[config.mk]
export PLATFORM = ihp-sg13g2
export DESIGN_NAME = pipe_stage_skid_flat
export DESIGN_NICKNAME = d
export VERILOG_FILES = /design/src/rtl/pipe_stage_skid_pkg.sv /design/src/rtl/pipe_stage_skid_if.sv /design/src/rtl/pipe_entry_reg.sv /design/src/rtl/pipe_stage_skid.sv /design/src/flat_wrapper.sv
export SDC_FILE = /design/constraint.sdc
export NUM_CORES = 1
export LEC_CHECK = 0
export CAP_MARGIN = 20
export CELL_PAD_IN_SITES_DETAIL_PLACEMENT = 1
export CELL_PAD_IN_SITES_GLOBAL_PLACEMENT = 2
export CORE_AREA = 25 25 200 272
export DETAILED_ROUTE_END_ITERATION = 8
export DIE_AREA = 0 0 225 297
export DONT_BUFFER_PORTS = 1
export HOLD_SLACK_MARGIN = 0.12
export PLACE_DENSITY = 0.83
export SKIP_LAST_GASP = 1
export SLEW_MARGIN = 0
export SYNTH_ARGS = -nofsm -noshare
export SYNTH_HDL_FRONTEND = slang
export SYNTH_HIERARCHICAL = 1
export SYNTH_SLANG_ARGS = --single-unit
[constraint.sdc]
create_clock -name CLK -period 1.4 [get_ports CLK]
set_clock_uncertainty 0.15 [all_clocks]
set_input_delay 0.14 -clock CLK [delete_from_list [all_inputs] [get_ports CLK]]
set_output_delay 0.14 -clock CLK [all_outputs]
set_load 0.02 [all_outputs]
[src/rtl/pipe_stage_skid_pkg.sv]
// Shared constants for the elastic pipeline stage: control-bundle bit positions,
// state encoding and default payload widths.
package pipe_stage_skid_pkg;

  localparam int unsigned DEF_DATA_W      = 32;
  localparam int unsigned DEF_PC_W        = 32;
  localparam int unsigned DEF_CTRL_W      = 12;
  localparam int unsigned DEF_STALL_CNT_W = 16;

  localparam int unsigned CTRL_REGDST     = 11;
  localparam int unsigned CTRL_REGWRITE   = 10;
  localparam int unsigned CTRL_ALUSRC     = 9;
  localparam int unsigned CTRL_MEMREAD    = 8;
  localparam int unsigned CTRL_MEMWRITE   = 7;
  localparam int unsigned CTRL_MEMTOREG   = 6;
  localparam int unsigned CTRL_JTOPC      = 5;
  localparam int unsigned CTRL_BRANCH     = 4;
  localparam int unsigned CTRL_ALUOP_MSB  = 3;
  localparam int unsigned CTRL_ALUOP_LSB  = 0;

  // EMPTY: no entries, FULL: main only, SKID: main and skid
  typedef enum logic [1:0] {
    StEmpty = 2'd0,
    StFull  = 2'd1,
    StSkid  = 2'd2
  } state_e;

endpackage

[src/rtl/pipe_stage_skid_if.sv]
// Upstream/downstream handshake bundle of one pipeline stage, plus flush and stall telemetry.
interface pipe_stage_skid_if #(
  parameter int unsigned DATA_W      = 32,
  parameter int unsigned PC_W        = 32,
  parameter int unsigned CTRL_W      = 12,
  parameter int unsigned STALL_CNT_W = 16
);

  logic                   in_valid;
  logic                   in_ready;
  logic [DATA_W-1:0]      in_data;
  logic [PC_W-1:0]        in_pc;
  logic [CTRL_W-1:0]      in_ctrl;
  logic                   out_valid;
  logic                   out_ready;
  logic [DATA_W-1:0]      out_data;
  logic [PC_W-1:0]        out_pc;
  logic [CTRL_W-1:0]      out_ctrl;
  logic                   flush;
  logic [STALL_CNT_W-1:0] stall_cnt;

  // master drives the stage (upstream producer + downstream consumer)
  modport master (
    output in_valid, in_data, in_pc, in_ctrl, out_ready, flush,
    input  in_ready, out_valid, out_data, out_pc, out_ctrl, stall_cnt
  );

  modport slave (
    input  in_valid, in_data, in_pc, in_ctrl, out_ready, flush,
    output in_ready, out_valid, out_data, out_pc, out_ctrl, stall_cnt
  );

endinterface

[src/rtl/pipe_entry_reg.sv]
// Load-enable register holding one packed {data, pc, ctrl} pipeline entry.
module pipe_entry_reg #(
  parameter int unsigned WIDTH = 76
) (
  input  logic             CLK,
  input  logic             RST,
  input  logic             load_i,
  input  logic [WIDTH-1:0] d_i,
  output logic [WIDTH-1:0] q_o
);

  logic [WIDTH-1:0] entry_q;

  always_ff @(posedge CLK) begin
    if (RST) begin
      entry_q <= '0;
    end else if (load_i) begin
      entry_q <= d_i;
    end
  end

  assign q_o = entry_q;

endmodule

[src/rtl/pipe_stage_skid.sv]
// Elastic pipeline register with a one-entry skid buffer, registered in_ready,
// synchronous flush and a saturating stall-cycle counter.
module pipe_stage_skid
  import pipe_stage_skid_pkg::*;
#(
  parameter int unsigned DATA_W      = DEF_DATA_W,
  parameter int unsigned PC_W        = DEF_PC_W,
  parameter int unsigned CTRL_W      = DEF_CTRL_W,
  parameter int unsigned STALL_CNT_W = DEF_STALL_CNT_W
) (
  input  logic         CLK,
  input  logic         RST,
  pipe_stage_skid_if.slave bus
);

  localparam int unsigned EntryW = DATA_W + PC_W + CTRL_W;

  state_e                 state_q, state_d;
  logic                   in_ready_q;
  logic [STALL_CNT_W-1:0] stall_cnt_q;

  logic              out_valid;
  logic              accept;
  logic              pop;
  logic              main_load;
  logic              main_from_skid;
  logic              skid_load;
  logic [EntryW-1:0] in_entry;
  logic [EntryW-1:0] main_d;
  logic [EntryW-1:0] main_q;
  logic [EntryW-1:0] skid_q;

  assign out_valid = (state_q != StEmpty);
  assign accept    = bus.in_valid & in_ready_q;
  assign pop       = out_valid & bus.out_ready;
  assign in_entry  = {bus.in_data, bus.in_pc, bus.in_ctrl};
  assign main_d    = main_from_skid ? skid_q : in_entry;

  always_comb begin
    state_d        = state_q;
    main_load      = 1'b0;
    main_from_skid = 1'b0;
    skid_load      = 1'b0;
    unique case (state_q)
      StEmpty: begin
        if (accept) begin
          state_d   = StFull;
          main_load = 1'b1;
        end
      end
      StFull: begin
        if (accept && pop) begin
          main_load = 1'b1;
        end else if (accept) begin
          state_d   = StSkid;
          skid_load = 1'b1;
        end else if (pop) begin
          state_d = StEmpty;
        end
      end
      StSkid: begin
        // in_ready is low here, so no accept can coincide with the skid drain
        if (pop) begin
          state_d        = StFull;
          main_load      = 1'b1;
          main_from_skid = 1'b1;
        end
      end
      default: state_d = StEmpty;
    endcase
    // Flush squashes held entries and drops any same-cycle accept; payloads keep their value
    if (bus.flush) begin
      state_d        = StEmpty;
      main_load      = 1'b0;
      main_from_skid = 1'b0;
      skid_load      = 1'b0;
    end
  end

  always_ff @(posedge CLK) begin
    if (RST) begin
      state_q    <= StEmpty;
      in_ready_q <= 1'b1;
    end else begin
      state_q    <= state_d;
      in_ready_q <= (state_d != StSkid);
    end
  end

  always_ff @(posedge CLK) begin
    if (RST) begin
      stall_cnt_q <= '0;
    end else if (out_valid && !bus.out_ready && (stall_cnt_q != {STALL_CNT_W{1'b1}})) begin
      stall_cnt_q <= stall_cnt_q + STALL_CNT_W'(1);
    end
  end

  pipe_entry_reg #(
    .WIDTH (EntryW)
  ) u_main_reg (
    .CLK    (CLK),
    .RST    (RST),
    .load_i (main_load),
    .d_i    (main_d),
    .q_o    (main_q)
  );

  pipe_entry_reg #(
    .WIDTH (EntryW)
  ) u_skid_reg (
    .CLK    (CLK),
    .RST    (RST),
    .load_i (skid_load),
    .d_i    (in_entry),
    .q_o    (skid_q)
  );

  assign bus.in_ready  = in_ready_q;
  assign bus.out_valid = out_valid;
  assign bus.out_data  = main_q[EntryW-1 -: DATA_W];
  assign bus.out_pc    = main_q[CTRL_W +: PC_W];
  assign bus.out_ctrl  = out_valid ? main_q[CTRL_W-1:0] : '0;
  assign bus.stall_cnt = stall_cnt_q;

endmodule

[src/flat_wrapper.sv]
// flat-port wrapper written by rule: the top's interface ports become plain ports
module pipe_stage_skid_flat import pipe_stage_skid_pkg::*;
#(
  parameter int unsigned DATA_W      = DEF_DATA_W,
  parameter int unsigned PC_W        = DEF_PC_W,
  parameter int unsigned CTRL_W      = DEF_CTRL_W,
  parameter int unsigned STALL_CNT_W = DEF_STALL_CNT_W
)
  (CLK, RST, bus_in_valid, bus_in_data, bus_in_pc, bus_in_ctrl, bus_out_ready, bus_flush, bus_in_ready, bus_out_valid, bus_out_data, bus_out_pc, bus_out_ctrl, bus_stall_cnt);
  pipe_stage_skid_if #(.DATA_W(DATA_W), .PC_W(PC_W), .CTRL_W(CTRL_W), .STALL_CNT_W(STALL_CNT_W)) bus_i ();
  input  logic CLK;
  input  logic RST;
  input wire logic [$bits(bus_i.in_valid)-1:0] bus_in_valid;
  input wire logic [$bits(bus_i.in_data)-1:0] bus_in_data;
  input wire logic [$bits(bus_i.in_pc)-1:0] bus_in_pc;
  input wire logic [$bits(bus_i.in_ctrl)-1:0] bus_in_ctrl;
  input wire logic [$bits(bus_i.out_ready)-1:0] bus_out_ready;
  input wire logic [$bits(bus_i.flush)-1:0] bus_flush;
  output wire logic [$bits(bus_i.in_ready)-1:0] bus_in_ready;
  output wire logic [$bits(bus_i.out_valid)-1:0] bus_out_valid;
  output wire logic [$bits(bus_i.out_data)-1:0] bus_out_data;
  output wire logic [$bits(bus_i.out_pc)-1:0] bus_out_pc;
  output wire logic [$bits(bus_i.out_ctrl)-1:0] bus_out_ctrl;
  output wire logic [$bits(bus_i.stall_cnt)-1:0] bus_stall_cnt;
  assign bus_i.in_valid = bus_in_valid;
  assign bus_i.in_data = bus_in_data;
  assign bus_i.in_pc = bus_in_pc;
  assign bus_i.in_ctrl = bus_in_ctrl;
  assign bus_i.out_ready = bus_out_ready;
  assign bus_i.flush = bus_flush;
  assign bus_in_ready = bus_i.in_ready;
  assign bus_out_valid = bus_i.out_valid;
  assign bus_out_data = bus_i.out_data;
  assign bus_out_pc = bus_i.out_pc;
  assign bus_out_ctrl = bus_i.out_ctrl;
  assign bus_stall_cnt = bus_i.stall_cnt;
  pipe_stage_skid #(.DATA_W(DATA_W), .PC_W(PC_W), .CTRL_W(CTRL_W), .STALL_CNT_W(STALL_CNT_W)) u_core (.CLK(CLK), .RST(RST), .bus(bus_i));
endmodule
==> results.sh, run 1 <==
export IMPL_outcome="finished, violations left"
export IMPL_violations="hold timing, fanout limit"
export IMPL_floorplan_initialDensity=0.3780
export IMPL_synth_ff_type="sg13g2_dfrbpq_1"
export IMPL_dominant_cell_type_by_count_on_the_critical_path="sg13g2_buf_8"
export IMPL_clock_transition_at_the_registers_of_the_reported_paths_ps=30
export IMPL_postSynthCellCount=889
export IMPL_postRouteAntennaNets=0
export IMPL_hpwl_um=24090
export IMPL_cts_root_buf="sg13g2_buf_8"
export IMPL_timing_hold_worst_path_depth=1
export IMPL_antenna_found_initial=0
export IMPL_fillers=2705
export IMPL_dr_total_vias=6764
export IMPL_cp_start_kind="flip-flop"
export IMPL_wl_per_cell_um=27.23
export IMPL_finalNetCount=1339
export IMPL_tritoncts_clock_tree="done"
export IMPL_critical_path_max_stage_delay_ps=190
export IMPL_synth_area_sq_mm=0.01593
export IMPL_ios=175
export IMPL_die_x_um=225
export IMPL_placed_cells_incl_taps=1091
export IMPL_report_final_slew_viol_count=0
export IMPL_yosys_cell_count_top_type="sg13g2_dfrbpq_1"
export IMPL_worstHoldStart="bus_flush"
export IMPL_grt_ovfl_total=0
export IMPL_timing_reg2reg_worst_path_depth=10
export IMPL_dominant_cell_type_by_area_after_synthesis="sg13g2_dfrbpq_1"
export IMPL_first_pass_grt_wire_length_um=52340
export IMPL_worstSetupEndpointType="flip-flop"
export IMPL_synth_lib_cells_used_distinct=30
export IMPL_tap_cell_count=0
export IMPL_synth_sequential_area_ratio=0.5258
export IMPL_buffer_ports_inserted=0
export IMPL_cp_max_fo=8
export IMPL_syn_mean_instance_area_sq_um=17.92
export IMPL_gr_usage_all_layers=0.06766
export IMPL_critPathBufInv=4
export IMPL_fanout_violations=1
export IMPL_timing_rr_start="u_core/state_q[1]"
export IMPL_grt_max_degree=179
export IMPL_ir_drop_mv=24.14
export IMPL_worst_setup_path_type="flip-flop to flip-flop"
export IMPL_ys_seq_elements=171
export IMPL_synthDominantCellAreaShare=0.5258
export IMPL_layout_cell_area_non_filler_sq_mm=0.02208
export IMPL_ant_diodes=0
export IMPL_post_route_minimum_period_ps=1389
export IMPL_cts_made_buffers=49
export IMPL_arrival_ps=1490
export IMPL_max_cap_violations=0
export IMPL_ys_top_cells_by_count="sg13g2_dfrbpq_1 (171), sg13g2_a21oi_1 (157), sg13g2_nand2_1 (156), sg13g2_nand2b_1 (152), sg13g2_mux2_1 (87)"
export IMPL_setup_violations=0
export IMPL_rsz0062_at_grt="true"
export IMPL_core_region_area_sq_mm=0.04215
export IMPL_dpl_instance_area_sq_mm=0.01743
export IMPL_power_total_mw=12.83
export IMPL_fp_dieH_um=297
export IMPL_dr_pass1_iters=4
export IMPL_class_of_the_tightest_hold_or_removal_check="input pin to flip-flop"
export IMPL_slowest_cell_on_the_critical_path="sg13g2_dfrbpq_2"
export IMPL_final_instance_count_excl_fill=1267
export IMPL_cts_hold_repair_buffers=94
export IMPL_relSlewSlack=0.8743
export IMPL_routed_wl_um=34500
export IMPL_crit_required_ps=1500
export IMPL_dr_first_iter_drc_count=269
export IMPL_die_area_sq_mm=0.06683
export IMPL_timing_rr_end="u_core/u_main_reg/q_o[68]"
export IMPL_post_route_cells_drive_above_1_share=0.1744
export IMPL_hold_violations=163
export IMPL_critPathTopFamily="buffers and inverters"
export IMPL_synth_area_top_cells="sg13g2_dfrbpq_1 (53%), sg13g2_mux2_1 (9.9%), sg13g2_a21oi_1 (8.9%)"
export IMPL_worst_skew_pair_late_latency_ps=370
export IMPL_hold_end="u_core/state_q[0]"
export IMPL_worst_hold_slack_ps=-319.2
export IMPL_setup_reg_to_reg_worst_slack_ps=10
export IMPL_cts_sink_count=171
export IMPL_clock_fmax_ghz=0.7199
export IMPL_yosysWarnings=6
export IMPL_gpl_final_weighted_congestion=0.5280
export IMPL_worstPathCellList="nand3b_1, buf_1, a21oi_2, a21oi_2, nor2_2, buf_8, buf_8, buf_8, nand2b_1, a21oi_1"
export IMPL_p_leak_nw=1322
export IMPL_avgViaCountPerCell=5.339
export IMPL_cts_htree_levels=5
export IMPL_fin_crit_sh=0.9922
export IMPL_worst_slew_pin_transition_ps=315.3
export IMPL_final_routed_drc_violation_total=0
export IMPL_grt_pass1_vias=7434
export IMPL_powerDensity_mw_per_mm2=581.0
export IMPL_cts_root_to_sink_buffers=3
export IMPL_area_growth_pct=38.59
export IMPL_core_rowCount=64
## layer usage
layer / wire [um] / GRT usage / up-vias
Metal5: 0 / 0 / -
Metal4: 261 / 0.001685 / 0
Metal3: 14580 / 0.1031 / 24
Metal2: 19660 / 0.1733 / 3050
Metal1: - / - / 3690
## where the power goes
group	switching [mW]	internal, mW	total, mW
combinational	0.321	0.527	0.848
clock	1.65	3.41	5.07
sequential	0.123	6.79	6.91
total	2.10	10.7	12.8
## state kept, by name, indices dropped and copies added, names as in the netlist
| register | flops |
|---|---|
| u_core/state_q | 2 |
| u_core/u_skid_reg/q_o | 76 |
| u_core/bus.in_ready | 1 |
| u_core/bus.stall_cnt | 16 |
| u_core/u_main_reg/q_o | 76 |
## layout by cell type (no fill, tap or decap), types with 3 or more instances in the layout
master,count
sg13g2_nor2_1,15
sg13g2_buf_2,12
sg13g2_dfrbpq_2,3
sg13g2_nor2b_1,9
sg13g2_o21ai_1,3
sg13g2_nor3_1,7
sg13g2_nand3_1,6
sg13g2_buf_16,41
sg13g2_tiehi,171
sg13g2_nand2_2,43
sg13g2_buf_1,35
sg13g2_nand4_1,7
sg13g2_nand2b_1,151
sg13g2_and2_2,13
sg13g2_nand2_1,113
sg13g2_buf_4,3
sg13g2_a21oi_1,148
sg13g2_and2_1,7
sg13g2_dfrbpq_1,168
sg13g2_dlygate4sd3_1,93
sg13g2_a21oi_2,17
sg13g2_inv_1,19
sg13g2_nor4_2,3
sg13g2_buf_8,81
sg13g2_mux2_1,87
## through the flow
step | setup slack, ps | TNS, ps | util
2_1_floorplan | 43.47 | 0 | -
3_3_place_gp | -112.2 | -2714 | 0.4131
3_5_place_dp | -265.0 | -6079 | 0.4134
4_1_cts | -28.13 | -179.5 | 0.5008
5_1_grt | -77.45 | -4496 | 0.5238
6_report | 10.95 | 0 | 0.5238
## cell type report
cell class                      count  area (sq um)  share of cell area
Clock inverter                     11         59.88            0.002712
Tie cell                          171          1241             0.05620
Clock buffer                       49          1504             0.06812
Multi-Input combinational cell    639          6637              0.3006
Sequential cell                   171          8383              0.3796
Timing Repair Buffer              217          4206              0.1905
Inverter                            9         50.80            0.002301
## what timing repair did
| item | 4_1_cts | 5_1_grt |
|---|---|---|
| pin swaps | 9 | 58 |
| resized for setup | 70 | 115 |
| hold endpoints to repair | 171 | 170 |
| setup buffers | 21 | 9 |
| endpoints found under the setup margin | 121 | 163 |
## cells by family after synthesis
kind of cell / share of synthesized area
simple gates: 0.2026
flops: 0.5258
compound gates: 0.09931
mux: 0.09908
buf+inv: 0.07186
other cells: 0.001367
## how the worst max path moves through the flow
stage | startpoint | endpoint | cells past startpoint
floorplan | u_core/bus.in_ready | u_core/u_skid_reg/q_o[70] | 7
global placement | u_core/state_q[1] | u_core/u_skid_reg/q_o[2] | 7
detailed placement | u_core/state_q[1] | u_core/u_skid_reg/q_o[71] | 8
CTS | u_core/state_q[1] | u_core/u_skid_reg/q_o[71] | 8
global route | u_core/state_q[1] | u_core/u_main_reg/q_o[68] | 10
finish | u_core/state_q[1] | u_core/u_main_reg/q_o[68] | 10
(Power assumes the default switching activity.)
==> run 2, diff against run 1 <==
--- a/config.mk
+++ b/config.mk
@@ -5,15 +5,13 @@
 export SDC_FILE = /design/constraint.sdc
 export NUM_CORES = 1
 export LEC_CHECK = 0
+export BUFFER_PORTS_ARGS = -buffer_cell sg13g2_buf_2
 export CAP_MARGIN = 20
-export CELL_PAD_IN_SITES_DETAIL_PLACEMENT = 1
-export CELL_PAD_IN_SITES_GLOBAL_PLACEMENT = 2
-export CORE_AREA = 25 25 200 272
+export CORE_AREA = 25 25 186 252
 export DETAILED_ROUTE_END_ITERATION = 8
-export DIE_AREA = 0 0 225 297
-export DONT_BUFFER_PORTS = 1
+export DIE_AREA = 0 0 211 277
 export HOLD_SLACK_MARGIN = 0.12
-export PLACE_DENSITY = 0.83
+export PLACE_DENSITY = 0.76
 export SKIP_LAST_GASP = 1
 export SLEW_MARGIN = 0
 export SYNTH_ARGS = -nofsm -noshare
==> run 2 against run 1 <==
The run ends with fanout limit, setup timing unresolved. Largest cell class unchanged. First-iteration DRC count rose by 62%. Global-route usage rose by 1.0 points. Largest power group unchanged. Maximum frequency fell by 2.0%.
==> results.sh, run 2 (synthesis gave the netlist of run 1 again) <==
export IMPL_rsz0062_at_grt="true"
export IMPL_dr_total_vias=7698
export IMPL_fin_crit_sh=1.012
export IMPL_fillers=1654
export IMPL_relSlewSlack=0.8873
export IMPL_cts_root_to_sink_buffers=3
export IMPL_dpl_instance_area_sq_mm=0.01897
export IMPL_cts_htree_levels=5
export IMPL_core_region_area_sq_mm=0.03575
export IMPL_cts_root_buf="sg13g2_buf_8"
export IMPL_wl_per_cell_um=24.52
export IMPL_seq_area_sq_mm=0.008383
export IMPL_critical_path_max_stage_delay_ps=200
export IMPL_die_area_sq_mm=0.05845
export IMPL_fanout_violations=1
export IMPL_buffer_ports_inserted=174
export IMPL_tap_cell_count=0
export IMPL_ios=175
export IMPL_cp_max_fo=8
export IMPL_first_pass_grt_wire_length_um=52840
export IMPL_gpl_final_weighted_congestion=0.5488
export IMPL_die_x_um=211
export IMPL_area_growth_pct=45.97
export IMPL_finalNetCount=1522
export IMPL_final_common_cell="sg13g2_buf_2"
export IMPL_slowest_cell_on_the_critical_path="sg13g2_dfrbpq_2"
export IMPL_worst_slew_pin_transition_ps=282.6
export IMPL_postRouteAntennaNets=0
export IMPL_max_cap_violations=0
export IMPL_worst_skew_pair_late_latency_ps=370
export IMPL_antenna_found_initial=0
export IMPL_ir_drop_mv=7.771
export IMPL_powerDensity_mw_per_mm2=554.5
export IMPL_ant_diodes=0
export IMPL_report_final_slew_viol_count=0
export IMPL_avgViaCountPerCell=5.309
export IMPL_pre_cts_slack_ps=-147.6
export IMPL_violations="fanout limit, setup timing"
export IMPL_cp_start_kind="flip-flop"
export IMPL_post_route_util=0.6505
export IMPL_outcome="finished, violations left"
export IMPL_dominant_cell_type_by_count_on_the_critical_path="sg13g2_buf_8"
export IMPL_final_setup_tns_ps=-81.52
export IMPL_cts_sink_count=171
export IMPL_post_route_cells_drive_above_1_share=0.2676
export IMPL_clock_fmax_ghz=0.7058
export IMPL_grt_max_degree=17
export IMPL_worstPathCellList="buf_8, buf_1, nand2_2, a21oi_2, a21oi_1, nor2_2, buf_8, buf_8, buf_2, nand2b_1, a21oi_1"
export IMPL_setup_violations=11
export IMPL_dr_first_iter_drc_count=436
export IMPL_clock_transition_at_the_registers_of_the_reported_paths_ps=30
export IMPL_layout_cells_most_common_list="sg13g2_buf_2 (195), sg13g2_tiehi (171), sg13g2_dfrbpq_1 (168), sg13g2_nand2b_1 (152), sg13g2_a21oi_1 (136)"
export IMPL_final_setup_worst_slack_ps=-16.74
export IMPL_multi_input_area_sq_mm=0.006650
export IMPL_gr_usage_all_layers=0.07784
export IMPL_post_route_minimum_period_ps=1417
export IMPL_tritoncts_clock_tree="done"
export IMPL_layout_cell_area_non_filler_sq_mm=0.02326
export IMPL_class_of_the_tightest_hold_or_removal_check="input pin to flip-flop"
export IMPL_floorplan_initialDensity=0.4456
export IMPL_worst_setup_path_type="flip-flop to flip-flop"
export IMPL_p_leak_nw=998.2
export IMPL_dr_pass1_iters=7
export IMPL_hpwl_um=24880
export IMPL_arrival_ps=1510
export IMPL_hold_violations=0
export IMPL_crit_required_ps=1500
export IMPL_worstSetupEndpointType="flip-flop"
export IMPL_cts_made_buffers=49
export IMPL_final_routed_drc_violation_total=0
export IMPL_power_total_mw=12.90
export IMPL_core_rowCount=59
export IMPL_fp_dieH_um=277
export IMPL_grt_ovfl_total=0
export IMPL_grt_pass1_vias=7738
export IMPL_routed_wl_um=35550
-- run 2: layout make-up --
cell class,instances,share of cell area
clock buffers,49,0.06467
inverters,9,0.002106
multi-input cells,639,0.2859
clock inverters,11,0.002575
flip-flops and latches,171,0.3604
repair buffers,400,0.2309
tie cells,171,0.05336
-- run 2: final timing paths --
| check | slack, ps | cells after the start | from | to |
|---|---|---|---|---|
| worst min-delay path | 150 | 7 | bus_in_valid | u_core/state_q[1] |
| worst min register to register | 150 | 2 | u_core/u_skid_reg/q_o[0] | u_core/u_skid_reg/q_o[0] |
| worst max register to register | -20 | 11 | u_core/state_q[1] | u_core/u_main_reg/q_o[64] |
| worst max-delay path | -20 | 11 | u_core/state_q[1] | u_core/u_main_reg/q_o[64] |
-- run 2: report_power, final --
part	internal, mW	switching, mW
clock network	3.41	1.63
logic	0.538	0.472
registers	6.79	0.0497
-- run 2: worst max-delay path, delay by kind of cell (launching register included) --
family | cells | cell delay, ps
DFF | 1 | 200
AOI/OAI and AO/OA | 3 | 230
and+or+nand+nor | 3 | 260
buffers and inverters | 5 | 460
-- run 2: what timing repair did --
action                                  CTS  global route
pin swaps                                 4            36
endpoints found under the setup margin  113           142
setup buffers                             8            14
hold buffers                             81             0
hold endpoints to repair                163             0
gates cloned                              0             0
gates resized for setup                  48           123
-- run 2: metal layers --
layer	global-route usage	up-vias	wire length, um
Metal2	0.2132	3484	20510
Metal5	0	-	0
Metal3	0.1095	181	13990
Metal1	-	4033	-
Metal4	0	0	1049
-- run 2: per-stage QoR --
step	hold WS (ps)	std cells
2_1_floorplan	48.72	1057
3_3_place_gp	139.3	1287
3_5_place_dp	143.3	1287
4_1_cts	75.34	1436
5_1_grt	122.5	1450
6_report	146.9	1450
==> run 3, diff against run 2 <==
--- a/config.mk
+++ b/config.mk
@@ -7,11 +7,11 @@
 export LEC_CHECK = 0
 export BUFFER_PORTS_ARGS = -buffer_cell sg13g2_buf_2
 export CAP_MARGIN = 20
-export CORE_AREA = 25 25 186 252
+export CORE_AREA = 25 25 195 266
 export DETAILED_ROUTE_END_ITERATION = 8
-export DIE_AREA = 0 0 211 277
-export HOLD_SLACK_MARGIN = 0.12
-export PLACE_DENSITY = 0.76
+export DIE_AREA = 0 0 220 291
+export HOLD_SLACK_MARGIN = 0.15
+export PLACE_DENSITY = 0.69
 export SKIP_LAST_GASP = 1
 export SLEW_MARGIN = 0
 export SYNTH_ARGS = -nofsm -noshare
==> run 3 against run 2 <==
The run still ends with fanout limit, setup timing unresolved. Global-route usage fell by 0.71 points. Worst hold slack improved by 2.6 ps. Setup slack got worse by 24 ps. Register-to-register slack got worse by 20 ps. Sequential power barely moved. Die area rose by 9.5%. First-iteration DRC count fell by 14%. Final area fell by 1.8%. Final cell count rose by 0.48%. Non-clock buffer count rose by 7. Critical path depth fell by 1. Sequential share of layout area rose by 0.66 points. Critical endpoint is now u_core/u_main_reg/q_o[14].
==> results.sh, run 3 (synthesis gave the netlist of run 1 again) <==
export IMPL_postRouteAntennaNets=0
export IMPL_ir_drop_mv=8.105
export IMPL_grt_pass1_vias=7775
export IMPL_finalNetCount=1529
export IMPL_antenna_found_initial=0
export IMPL_power_total_mw=12.86
export IMPL_post_route_cells_drive_above_1_share=0.2306
export IMPL_violations="fanout limit, setup timing"
export IMPL_cp_start_kind="flip-flop"
export IMPL_wl_per_cell_um=23.20
export IMPL_clock_power_share=0.391
export IMPL_cts_sink_count=171
export IMPL_cts_root_to_sink_buffers=3
export IMPL_cp_max_fo=8
export IMPL_dr_pass1_iters=4
export IMPL_fanout_violations=1
export IMPL_gr_usage_all_layers=0.07072
export IMPL_worst_setup_path_type="flip-flop to flip-flop"
export IMPL_ios=175
export IMPL_outcome="finished, violations left"
export IMPL_routed_wl_um=33800
export IMPL_critical_path_max_stage_delay_ps=190
export IMPL_first_pass_grt_wire_length_um=52180
export IMPL_core_region_area_sq_mm=0.04035
export IMPL_cts_root_buf="sg13g2_buf_8"
export IMPL_layout_cells_most_common_list="sg13g2_buf_2 (193), sg13g2_tiehi (171), sg13g2_dfrbpq_1 (169), sg13g2_nand2_1 (152), sg13g2_nand2b_1 (152)"
export IMPL_tritoncts_clock_tree="done"
export IMPL_critPathTopFamily="buffers and inverters"
export IMPL_max_cap_violations=0
export IMPL_dr_first_iter_drc_count=375
export IMPL_rsz0062_at_grt="true"
export IMPL_avgViaCountPerCell=5.080
export IMPL_hold_violations=0
export IMPL_pwr_share_comb=0.077
export IMPL_metal4WireLength_um=587
export IMPL_route_metal3_wl_um=14010
export IMPL_grt_max_degree=17
export IMPL_setup_violations=30
export IMPL_final_setup_worst_slack_ps=-40.71
export IMPL_fin_crit_sh=1.029
export IMPL_relSlewSlack=0.8616
export IMPL_dr_total_vias=7402
export IMPL_worst_slew_pin_transition_ps=347.0
export IMPL_crit_required_ps=1500
export IMPL_final_setup_tns_ps=-661.1
export IMPL_clock_fmax_ghz=0.6941
export IMPL_pre_cts_slack_ps=-294.3
export IMPL_metal2Wirelength_um=19200
export IMPL_gpl_final_weighted_congestion=0.5373
export IMPL_report_final_slew_viol_count=0
export IMPL_die_x_um=220
export IMPL_post_route_util=0.5659
export IMPL_area_growth_pct=43.31
export IMPL_slowest_cell_on_the_critical_path="sg13g2_dfrbpq_2"
export IMPL_ant_diodes=0
export IMPL_hpwl_um=25200
export IMPL_cts_made_buffers=49
export IMPL_tap_cell_count=0
export IMPL_p_leak_nw=1284
export IMPL_floorplan_initialDensity=0.3948
export IMPL_power_switching_mw=2.111
export IMPL_class_of_the_tightest_hold_or_removal_check="flip-flop to flip-flop"
export IMPL_layout_cell_area_non_filler_sq_mm=0.02283
export IMPL_die_area_sq_mm=0.06402
export IMPL_post_route_minimum_period_ps=1441
export IMPL_arrival_ps=1550
export IMPL_critPathBufInv=4
export IMPL_core_rowCount=63
export IMPL_final_common_cell="sg13g2_buf_2"
export IMPL_worstPathCellList="nand3b_1, a21oi_1, a21oi_2, nor2_2, buf_8, buf_2, buf_8, buf_2, nand2b_1, a21oi_1"
export IMPL_clock_transition_at_the_registers_of_the_reported_paths_ps=30
export IMPL_switching_share=0.1642
export IMPL_dpl_instance_area_sq_mm=0.01901
export IMPL_powerDensity_mw_per_mm2=563.1
export IMPL_buffer_ports_inserted=174
export IMPL_final_routed_drc_violation_total=0
export IMPL_pwr_share_seq=0.532
export IMPL_grt_ovfl_total=0
export IMPL_cellInternalPower_mw=10.74
export IMPL_worstSetupEndpointType="flip-flop"
export IMPL_cts_htree_levels=5
export IMPL_fp_dieH_um=291
export IMPL_worst_skew_pair_late_latency_ps=380
-- run 3: worst paths after layout --
check,start,endpoint,slack [ps],cells past startpoint
max,u_core/state_q[1],u_core/u_main_reg/q_o[14],-40,10
min reg2reg,u_core/u_skid_reg/q_o[27],u_core/u_skid_reg/q_o[27],150,2
min,u_core/u_skid_reg/q_o[27],u_core/u_skid_reg/q_o[27],150,2
max reg2reg,u_core/state_q[1],u_core/u_main_reg/q_o[14],-40,10
-- run 3: what timing repair did --
item,CTS,global route
cloned,0,0
endpoints found under the hold margin,166,0
resized for setup,20,93
hold buffers,88,0
setup buffers,5,9
pin swaps,2,4
endpoints found under the setup margin,37,145
-- run 3: final cells by class --
| class | instances | area (sq um) |
|---|---|---|
| multi-input combinational | 639 | 6494 |
| sequential | 171 | 8381 |
| tie | 171 | 1241 |
| clock inverter | 11 | 59.88 |
| clock buffer | 49 | 1504 |
| inverter | 9 | 48.99 |
| timing repair buffer | 407 | 5104 |
| fill | 2113 | 17520 |
-- run 3: routing by layer --
| layer | up-vias | track usage | share of wire |
|---|---|---|---|
| Metal1 | 4046 | - | - |
| Metal2 | 3261 | 0.1831 | 0.57 |
| Metal3 | 95 | 0.1071 | 0.41 |
| Metal4 | 0 | 0.0004090 | 0.017 |
| Metal5 | - | 0 | 0 |
-- run 3: worst reg2reg max path, stage by stage (launching register included) --
cell and delay [ps]:
sg13g2_dfrbpq_2 190, sg13g2_nand3b_1 140, sg13g2_a21oi_1 150, sg13g2_a21oi_2 60, sg13g2_nor2_2 90, sg13g2_buf_8 100
sg13g2_buf_2 100, sg13g2_buf_8 80, sg13g2_buf_2 100, sg13g2_nand2b_1 100, sg13g2_a21oi_1 60
-- run 3: power by group through the flow --
stage / sequential (mW) / combinational (mW) / clock (mW)
after detailed placement: 6.90 / 0.769 / 0
final: 6.84 / 0.987 / 5.03
after CTS: 6.84 / 0.948 / 5.11
after global placement: 6.89 / 0.759 / 0
after floorplan: 6.94 / 0.438 / 0
after global routing: 6.84 / 1.08 / 5.37
-- run 3: through the flow --
step | hold slack (ps) | instances
after CTS | 152.4 | 1450
after detailed placement | 143.5 | 1298
after global routing | 152.5 | 1457
final | 149.5 | 1457
after floorplan | 48.72 | 1057
after global placement | 139.8 | 1295
